==> config.mk <==
export PLATFORM = asap7
export DESIGN_NAME = spdif_tx
export DESIGN_NICKNAME = d
export VERILOG_FILES = /design/src/rtl/spdif_pkg.sv /design/src/rtl/spdif_bmc_cell.sv /design/src/rtl/spdif_tx.sv
export SDC_FILE = /design/constraint.sdc
export NUM_CORES = 1
export LEC_CHECK = 0
export ABC_AREA = 1
export BUFFER_PORTS_ARGS = -buffer_cell BUFx2_ASAP7_75t_R
export CAP_MARGIN = 20
export CORE_UTILIZATION = 45
export CORNER = WC
export DETAILED_ROUTE_END_ITERATION = 6
export GPL_TIMING_DRIVEN = 0
export PLACE_DENSITY_LB_ADDON = 0.2
export SLEW_MARGIN = 20
export SYNTH_ARGS = -nofsm -noshare
export SYNTH_HDL_FRONTEND = slang
export SYNTH_SLANG_ARGS = --single-unit
==> constraint.sdc <==
# times in ps, capacitances in fF
create_clock -name clk -period 1220 [get_ports clk]
set_clock_uncertainty 15 [all_clocks]
set_input_delay 0 -clock clk [delete_from_list [all_inputs] [get_ports clk]]
set_output_delay 0 -clock clk [all_outputs]
set_load 0.5 [all_outputs]
==> src/rtl/spdif_pkg.sv <==
// rtl/spdif_pkg.sv - shared constants for the S/PDIF transmitter
package spdif_pkg;

    localparam int HC_PER_SUBFRAME = 64;

    // Preamble half-cell patterns, sent MSB first, as seen after a line level of 0.
    localparam logic [7:0] PRE_B = 8'b1110_1000;
    localparam logic [7:0] PRE_M = 8'b1110_0010;
    localparam logic [7:0] PRE_W = 8'b1110_0100;

    localparam logic [4:0] SLOT_AUX = 5'd4;
    localparam logic [4:0] SLOT_V   = 5'd28;
    localparam logic [4:0] SLOT_U   = 5'd29;
    localparam logic [4:0] SLOT_C   = 5'd30;
    localparam logic [4:0] SLOT_P   = 5'd31;

    typedef enum logic {
        SUB_L = 1'b0,
        SUB_R = 1'b1
    } sub_t;

endpackage

==> src/rtl/spdif_bmc_cell.sv <==
// rtl/spdif_bmc_cell.sv - next biphase-mark line level for one half-cell
module spdif_bmc_cell
    import spdif_pkg::*;
(
    input  logic [5:0] hc,
    input  logic       slot_bit,
    input  logic [7:0] pattern,
    input  logic       is_preamble,
    input  logic       level,
    output logic       next_level
);

    logic [8:0] pat_shift;
    logic       toggle;

    // Preambles toggle wherever the pattern changes from the previous half-cell,
    // which makes the inverted form fall out of the current level for free.
    always_comb begin
        pat_shift = {1'b0, pattern} << hc[2:0];
        if (is_preamble) begin
            toggle = pat_shift[8] ^ pat_shift[7];
        end else begin
            toggle = ~hc[0] | slot_bit;
        end
        next_level = level ^ toggle;
    end

endmodule

==> src/rtl/spdif_tx.sv <==
// rtl/spdif_tx.sv - S/PDIF transmitter: PCM pairs to biphase-mark line
module spdif_tx
    import spdif_pkg::*;
#(
    parameter int DATA_W           = 24,
    parameter int FRAMES_PER_BLOCK = 192,
    parameter int CLK_DIV          = 1
) (
    input  logic              clk,
    input  logic              rst_n,
    input  logic [DATA_W-1:0] s_data_l,
    input  logic [DATA_W-1:0] s_data_r,
    input  logic              s_valid,
    output logic              s_ready,
    input  logic              valid_flag,
    input  logic [31:0]       cs_i,
    output logic              spdif_o,
    output logic              block_start,
    output logic              underrun
);

    localparam int DIV_W   = (CLK_DIV > 1) ? $clog2(CLK_DIV) : 1;
    localparam int FRAME_W = (FRAMES_PER_BLOCK > 1) ? $clog2(FRAMES_PER_BLOCK) : 1;
    localparam int PAD_W   = 24 - DATA_W;

    logic [DIV_W-1:0]   div_cnt;
    logic [5:0]         hc;
    sub_t               sub;
    logic [FRAME_W-1:0] frame;
    logic               tick;
    logic               frame_start;

    logic               hold_full;
    logic [DATA_W-1:0]  hold_l;
    logic [DATA_W-1:0]  hold_r;
    logic               hold_v;

    logic [DATA_W-1:0]  sh_l;
    logic [DATA_W-1:0]  sh_r;
    logic               sh_v;
    logic               c_bit;
    logic               c_next;
    logic               parity;

    logic [4:0]         slot;
    logic [23:0]        audio;
    logic               slot_bit;
    logic [7:0]         pattern;
    logic               is_preamble;
    logic               next_level;

    assign tick        = (div_cnt == DIV_W'(CLK_DIV - 1));
    assign frame_start = tick && (sub == SUB_L) && (hc == 6'd0);
    assign s_ready     = ~hold_full;
    assign slot        = hc[5:1];
    assign is_preamble = (hc[5:3] == 3'd0);

    // Samples are MSB-aligned to slot 27; narrower words leave the low slots at 0.
    assign audio   = 24'(sub == SUB_L ? sh_l : sh_r) << PAD_W;
    assign pattern = (sub == SUB_R) ? PRE_W : ((frame == '0) ? PRE_B : PRE_M);
    assign c_next  = (32'(frame) < 32'd32) ? cs_i[5'(frame)] : 1'b0;

    always_comb begin
        slot_bit = 1'b0;
        if (slot >= SLOT_AUX && slot < SLOT_V) begin
            slot_bit = audio[slot - SLOT_AUX];
        end else if (slot == SLOT_V) begin
            slot_bit = sh_v;
        end else if (slot == SLOT_C) begin
            slot_bit = c_bit;
        end else if (slot == SLOT_P) begin
            slot_bit = parity;
        end
    end

    spdif_bmc_cell u_cell (
        .hc          (hc),
        .slot_bit    (slot_bit),
        .pattern     (pattern),
        .is_preamble (is_preamble),
        .level       (spdif_o),
        .next_level  (next_level)
    );

    always_ff @(posedge clk) begin
        if (!rst_n) begin
            div_cnt     <= '0;
            hc          <= '0;
            sub         <= SUB_L;
            frame       <= '0;
            hold_full   <= 1'b0;
            hold_l      <= '0;
            hold_r      <= '0;
            hold_v      <= 1'b0;
            sh_l        <= '0;
            sh_r        <= '0;
            sh_v        <= 1'b0;
            c_bit       <= 1'b0;
            parity      <= 1'b0;
            spdif_o     <= 1'b0;
            block_start <= 1'b0;
            underrun    <= 1'b0;
        end else begin
            block_start <= 1'b0;
            underrun    <= 1'b0;
            div_cnt     <= tick ? '0 : div_cnt + 1'b1;

            // s_ready is low on the move edge, so load and move never collide.
            if (frame_start && hold_full) begin
                hold_full <= 1'b0;
            end else if (s_valid && !hold_full) begin
                hold_l    <= s_data_l;
                hold_r    <= s_data_r;
                hold_v    <= valid_flag;
                hold_full <= 1'b1;
            end

            if (tick) begin
                spdif_o <= next_level;
                hc      <= hc + 6'd1;
                if (hc == 6'(HC_PER_SUBFRAME - 1)) begin
                    sub <= sub_t'(~sub);
                    if (sub == SUB_R) begin
                        frame <= (frame == FRAME_W'(FRAMES_PER_BLOCK - 1)) ? '0 : frame + 1'b1;
                    end
                end

                // Parity covers slots 4..30 and is consumed during slot 31.
                if (is_preamble) begin
                    parity <= 1'b0;
                end else if (hc[0] && slot != SLOT_P) begin
                    parity <= parity ^ slot_bit;
                end

                if (frame_start) begin
                    block_start <= (frame == '0);
                    c_bit       <= c_next;
                    if (hold_full) begin
                        sh_l <= hold_l;
                        sh_r <= hold_r;
                        sh_v <= hold_v;
                    end else begin
                        sh_l     <= '0;
                        sh_r     <= '0;
                        sh_v     <= 1'b1;
                        underrun <= 1'b1;
                    end
                end
            end
        end
    end

endmodule

==> metrics, run 1 <==
result of the run=completed; category of cells accounting for the largest share of critical-path delay=simple AND/OR/NAND/NOR gates; via count normalized by instance count=6.36; transition at the pin with the smallest max-transition slack=between 100 and 150 ps; average wire per cell in the routed design=between 1.5 and 2 microns; area added between synthesis and finish=29.7%; clock latency of the later-clocked register in the worst-skew pair=~120 ps; DRC violation count after routing=0; count of final hold-check violations=0; Tcrit/Tclk final=40.5%; Seq/Total Area, Yosys=38.4%; global-route usage over all layers=a little under a tenth; type of element launching the critical path=register; warning count from the yosys run=1; leakage power=1600 nW; CP max FO=10; max-cap viol count=0; final HPWL from detailed placement=1.40 mm; Longest Clk Path Bufs=2; Buf/Inv on CP=4; Congestion Overflow GR=0; syn_nets=around 810; worst hold path type=in -> reg; dominant register cell in the synthesized netlist=DFFHQNx1_ASAP7_75t_R; router iterations before antenna repair=5; Max-slew headroom=59.3%; number of placement rows=52; count of input and output buffers=87; Die Ht=~16 microns; data arrival time of the worst path=593 ps; pre-CTS setup slack=740 ps; most frequent cells after synthesis=120 x DFFHQNx1_ASAP7_75t_R, 103 x NOR2x1_ASAP7_75t_R, 86 x NAND2x1_ASAP7_75t_R; number of nets with antenna violations after detailed routing=0; vias in the first global route=7025; I/O pins=88; maximum operating frequency=2.02 GHz; peak supply drop=just over 0.8 mV; Gate Count Post-Synth=728; distinct cell type count after synthesis=31; average footprint of a synthesized cell=0.125 sq um; flops & latches, synth=120; synthesized cell area=roughly 91 sq um; Power Density=2190 nW/um^2; share of layout cells above drive strength 1=between 50% and 60%; share of flip-flops with an asynchronous set or reset=0%; share of the synthesized area in the top cell type=38.4%; maximum number of pins on one net before global-route repair=17; CTS tree=built; largest cells by area after synthesis=DFFHQNx1_ASAP7_75t_R 38%, NOR2x1_ASAP7_75t_R 9.9%, OA21x2_ASAP7_75t_R 8.4%; Final setup viols=0; Sink Count=120; Final WS setup=725 ps; final-layout setup total negative slack=0 ps; starting utilization of the core area=a little under half; Total Wirelength=around 2 mm; net count of the finished layout=about 1100; First DRT Iteration DRCs=104; most frequent cell after synthesis=DFFHQNx1_ASAP7_75t_R; required time of the critical path=1318 ps; core box area=199 sq um; maximum cell stage delay along the critical path=124 ps; Placer Congestion=0.574; cell type with the largest total area after synthesis=DFFHQNx1_ASAP7_75t_R; time the worst path needs with I/O delays and setup=495 ps; global-route wire length before repair=3.20 mm; Worst Setup End Kind=register; H-tree depth=4; detailed-route via count=7046; Clk pin slew, worst setup/hold paths=21 ps; number of diodes added for antenna fixing=0; unrepaired setup endpoints after global routing=false; Slew Viols, Final=0; cell at the slowest stage of the critical path=DFFHQNx1_ASAP7_75t_R; list of cells traversed by the critical path=AND2x2 -> AND3x1 -> AND3x1 -> INVx2 -> BUFx6f -> OA211x2 -> BUFx2 -> BUFx2; critical setup path kind=reg -> reg; clock root cell=BUFx4_ASAP7_75t_R; width of the chip=16.2 microns; TritonCTS Buffers=17; Die Footprint=~260 sq um; Post-CTS Setup Bufs=0
## sequential cells by signal (all words and copies together), names as in the netlist
signal / flops
frame: 8
parity: 1
c_bit: 1
hold_r: 24
sh_r: 24
hold_full: 1
block_start: 1
hold_l: 24
div_cnt: 1
hold_v: 1
hc: 6
sh_v: 1
sh_l: 24
spdif_o: 1
underrun: 1
sub: 1
## through the flow
| step | hold slack [ps] | utilization, % | power [W] | cell area (sq um) | instances |
|---|---|---|---|---|---|
| 2_1_floorplan | 4.72 | - | 0.000127 | 91.1 | 728 |
| 3_3_place_gp | 67.7 | 50.4 | 0.000133 | 101 | 919 |
| 3_5_place_dp | 68.0 | 50.4 | 0.000134 | 101 | 919 |
| 4_1_cts | 3.68 | 59.3 | 0.000259 | 118 | 1107 |
| 5_1_grt | 0.974 | 59.3 | 0.000265 | 118 | 1107 |
| 6_report | 5.39 | 59.3 | 0.000259 | 118 | 1107 |
## routing by layer
| metal | track usage, % | wire [microns] |
|---|---|---|
| M7 | 0 | 0 |
| M6 | 0 | 0 |
| M5 | 3.13 | 72 |
| M4 | 2.35 | 118 |
| M3 | 19.9 | 1010 |
| M2 | 20.3 | 782 |
## worst min-delay path, stage by stage
cell,delay [ps]
BUFx2_ASAP7_75t_R,19
OA21x2_ASAP7_75t_R,29
OAI21x1_ASAP7_75t_R,14
AOI21x1_ASAP7_75t_R,15
OR3x1_ASAP7_75t_R,25
NAND2x1_ASAP7_75t_R,17
AOI21x1_ASAP7_75t_R,17
## repair_timing
action | CTS | global route
hold buffers | 156 | 0
gates resized for setup | 0 | 0
hold endpoints to repair | 66 | 0
## power breakdown
group	internal [W]	total, W	switching, W
Combinational	0.0000209	0.0000375	0.0000155
Sequential	0.0000976	0.000102	0.00000369
Clock	0.0000808	0.000119	0.0000385
## final timing paths
path | from | to | slack, ps | cells after the start
setup reg to reg | hc[3]$_SDFFE_PN0N_ | hold_full$_SDFFE_PP0P_ | 725 | 8
hold reg to reg | hold_v$_SDFFE_PN0P_ | sh_v$_SDFFE_PN0P_ | 79 | 1
setup / recovery | hc[3]$_SDFFE_PN0N_ | hold_full$_SDFFE_PP0P_ | 725 | 8
hold / removal | cs_i[8] | c_bit$_SDFFE_PN0P_ | 5 | 7
## layout by cell type, fill, tap and decap left out, drive strengths merged
cell type / instances
AND3: 16
TIELO: 1
OA21: 75
AOI221: 1
AND2: 19
NAND3: 2
AND4: 5
DFFHQN: 120
AO32: 1
NOR2: 105
BUF: 371
OR2: 1
OAI22: 2
OR3: 11
INV: 42
OA211: 51
AO21: 27
XOR2: 2
AOI21: 39
AOI211: 1
NAND2: 87
OAI21: 22
OR4: 2
## kinds of logic (layout without fill, tap and decap cells)
| family | after synthesis | in the layout | share of synthesized area (%) |
|---|---|---|---|
| xor+xnor | 2 | 2 | 0.352 |
| compound gates | 219 | 219 | 26.2 |
| other cells | 1 | 1 | 0.0480 |
| buf+inv | 138 | 413 | 10.7 |
| simple gates | 248 | 248 | 24.3 |
| flops | 120 | 120 | 38.4 |
## layout make-up
type,instances,area [sq um]
Buffer,101,8.11
Clock buffer,27,5.86
Clock inverter,5,0.437
Fill cell,1034,81.2
Inverter,37,1.66
Multi-Input combinational cell,469,46.3
Sequential cell,120,35.0
Tap cell,104,3.03
Tie cell,1,0.0437
Timing Repair Buffer,243,17.7
No activity file was read; power rests on OpenSTA's default activity.
==> run 2, diff against run 1 <==
--- a/config.mk
+++ b/config.mk
@@ -5,7 +5,7 @@
 export SDC_FILE = /design/constraint.sdc
 export NUM_CORES = 1
 export LEC_CHECK = 0
-export ABC_AREA = 1
+export ABC_AREA = 0
 export BUFFER_PORTS_ARGS = -buffer_cell BUFx2_ASAP7_75t_R
 export CAP_MARGIN = 20
 export CORE_UTILIZATION = 45
==> constraint.sdc (replaced) <==
# times in ps, capacitances in fF
create_clock -name clk -period 480 [get_ports clk]
set_clock_uncertainty 15 [all_clocks]
set_input_delay 0 -clock clk [delete_from_list [all_inputs] [get_ports clk]]
set_output_delay 0 -clock clk [all_outputs]
set_load 0.5 [all_outputs]
==> metrics, run 2 <==
share of the synthesized area in the top cell type=between 30% and 40%; leakage power=1720 nW; Placer Congestion=0.570; Die Footprint=263 sq um; maximum cell stage delay along the critical path=114 ps; router iterations before antenna repair=4; detailed-route via count=7512; Worst Setup End Kind=register; type of element launching the critical path=register; Sw Share=22.8%; area added between synthesis and finish=32.7%; vias in the first global route=between 7000 and 8000; P_int=0.000480 W; CP dominant cell by count=AO21x1_ASAP7_75t_R; synthesized cell area=91.1 sq um; average footprint of a synthesized cell=0.125 sq um; clock latency of the later-clocked register in the worst-skew pair=around 120 ps; net count of the finished layout=1104; unrepaired setup endpoints after global routing=true; max-cap viol count=0; transition at the pin with the smallest max-transition slack=109 ps; Comb power frac=17.9%; required time of the critical path=565 ps; First DRT Iteration DRCs=118; Power Density=5160 nW/um^2; failing checks=setup timing; Sink Count=120; timing startpoint of the critical path=sub$_SDFFE_PN0P_; I/O pins=88; switching power of the nets=around 0.00014 W; via count normalized by instance count=6.63; cell type with the largest total area after synthesis=DFFHQNx1_ASAP7_75t_R; largest cells by area after synthesis=DFFHQNx1_ASAP7_75t_R 38%, OA211x2_ASAP7_75t_R 9.3%, AND2x2_ASAP7_75t_R 8.5%; critical setup path kind=reg -> reg; data arrival time of the worst path=589 ps; count of input and output buffers=86; core box area=199 sq um; Gate Count Post-Synth=728; most common cell after layout, fill and taps aside=BUFx2_ASAP7_75t_R; Placed Instance Area=101 sq um; most frequent cell after synthesis=DFFHQNx1_ASAP7_75t_R; maximum number of pins on one net before global-route repair=17; Die Ht=between 15 and 20 microns; width of the chip=16.2 microns; Max-slew headroom=approximately 66%; Cell Count, Final, Fillers Out=1133; Final setup viols=13; peak supply drop=1.91 mV; average wire per cell in the routed design=1.89 microns; distinct cell type count after synthesis=33; global-route usage over all layers=around a tenth; CTS tree=built; worst hold path type=in -> reg; Tcrit/Tclk final=105%; global-route wire length before repair=~3.5 mm; CP max FO=5; cell at the slowest stage of the critical path=DFFHQNx1_ASAP7_75t_R; starting utilization of the core area=45.9%; flops & latches, synth=between 100 and 150; time the worst path needs with I/O delays and setup=between 500 and 600 ps; result of the run=finished with violations; syn_nets=812; TritonCTS Buffers=17; most frequent cells after synthesis=120 x DFFHQNx1_ASAP7_75t_R, 100 x BUFx2_ASAP7_75t_R, 88 x AND2x2_ASAP7_75t_R; dominant register cell in the synthesized netlist=DFFHQNx1_ASAP7_75t_R; list of cells traversed by the critical path=BUFx6f -> AND2x2 -> AO21x1 -> AO222x2 -> OR4x1 -> NAND3x1 -> OA211x2 -> AO21x1; Slew Viols, Final=0; Congestion Overflow GR=0; Total Wirelength=roughly 2.1 mm; final HPWL from detailed placement=~1.5 mm; utilization after layout=between 60% and 70%; Seq/Total Area, Yosys=between 30% and 40%; share of total power in sequential cells=41.2%; H-tree depth=4; most used cells in the layout excluding fill and tap cells=347 x BUFx2_ASAP7_75t_R, 120 x DFFHQNx1_ASAP7_75t_R, 87 x AND2x2_ASAP7_75t_R; warning count from the yosys run=1; number of diodes added for antenna fixing=0; clock network fraction of design power=40.9%; share of layout cells above drive strength 1=59.3%; Final WS setup=-24.3 ps; maximum operating frequency=1.98 GHz; Clk pin slew, worst setup/hold paths=20 ps; number of nets with antenna violations after detailed routing=0; count of final hold-check violations=0; number of placement rows=52; worst hold start=rst_n; clock root cell=BUFx4_ASAP7_75t_R; DRC violation count after routing=0; share of flip-flops with an asynchronous set or reset=0%; Crit Reg-Reg Startpoint=sub$_SDFFE_PN0P_; summed area of non-filler cells in the final layout=121 sq um; Longest Clk Path Bufs=2; cell count after placement=918
==> run 2: cell families after synthesis <==
family | synth area share (%)
buffers and inverters | 10.3
XOR/XNOR | 0.880
AND/OR/NAND/NOR | 28.3
other | 0.0480
AO/OA/AOI/OAI | 22.1
flip-flops | 38.4
==> run 2: power groups by stage <==
stage                     clock network [W]  registers (W)  logic (W)
after floorplan                           0       0.000263  0.0000662
after global placement                    0       0.000264  0.0000827
after detailed placement                  0       0.000264  0.0000839
after CTS                          0.000256       0.000257   0.000110
after global routing               0.000264       0.000258   0.000117
final                              0.000255       0.000257   0.000112
==> run 2: worst max-delay path: cells and delay by family (launching register included) <==
family                 cells  cell delay, ps
and+or+nand+nor            3             138
DFF                        1             114
AOI/OAI and AO/OA          4             165
buffers and inverters      1              48
==> run 2: per-stage QoR <==
step	TNS, ps	worst slack [ps]	total power [W]	hold WS [ps]
global placement	-2444	-62.8	0.000347	67.8
detailed placement	-2743	-69.3	0.000348	68.1
global route	-375	-30.6	0.000639	5.87
floorplan	-71.0	-41.6	0.000329	42.5
finish	-92.0	-24.3	0.000624	9.47
CTS	-64.8	-18.4	0.000623	5.14
==> run 2: timing repair <==
action | in CTS | in global routing
endpoints found under the hold margin | 89 | 1
pin swaps | 17 | 18
gates cloned | 6 | 0
setup buffers | 21 | 2
hold buffers | 159 | 1
resized for setup | 44 | 8
setup endpoints to repair | 67 | 67
==> run 2: final timing paths <==
kind / end / slack, ps / depth (start not counted)
setup / recovery: spdif_o$_SDFFE_PN0N_ / -24 / 8
hold / removal: parity$_SDFFE_PN0P_ / 9 / 4
setup reg to reg: spdif_o$_SDFFE_PN0N_ / -24 / 8
hold reg to reg: sh_r[1]$_SDFFE_PN0P_ / 89 / 2
==> run 2: area by class of cell <==
| cell class | count | area [sq um] |
|---|---|---|
| fillers | 994 | 77.7 |
| well taps | 104 | 3.03 |
| tie cells | 1 | 0.0437 |
| plain buffers | 106 | 8.88 |
| inverters | 29 | 1.28 |
| flip-flops and latches | 120 | 35.0 |
| repair buffers | 274 | 20.4 |
| clock buffers | 28 | 5.06 |
| multi-input cells | 471 | 47.3 |
==> run 2: metal layers <==
layer | wire length [microns] | track usage (%) | up-vias
M1 | - | - | 3033
M2 | 825 | 21.7 | 4047
M3 | 1090 | 21.6 | 367
M4 | 144 | 2.35 | 65
M5 | 79 | 3.40 | 0
M6 | 0 | 0 | 0
M7 | 0 | 0 | -
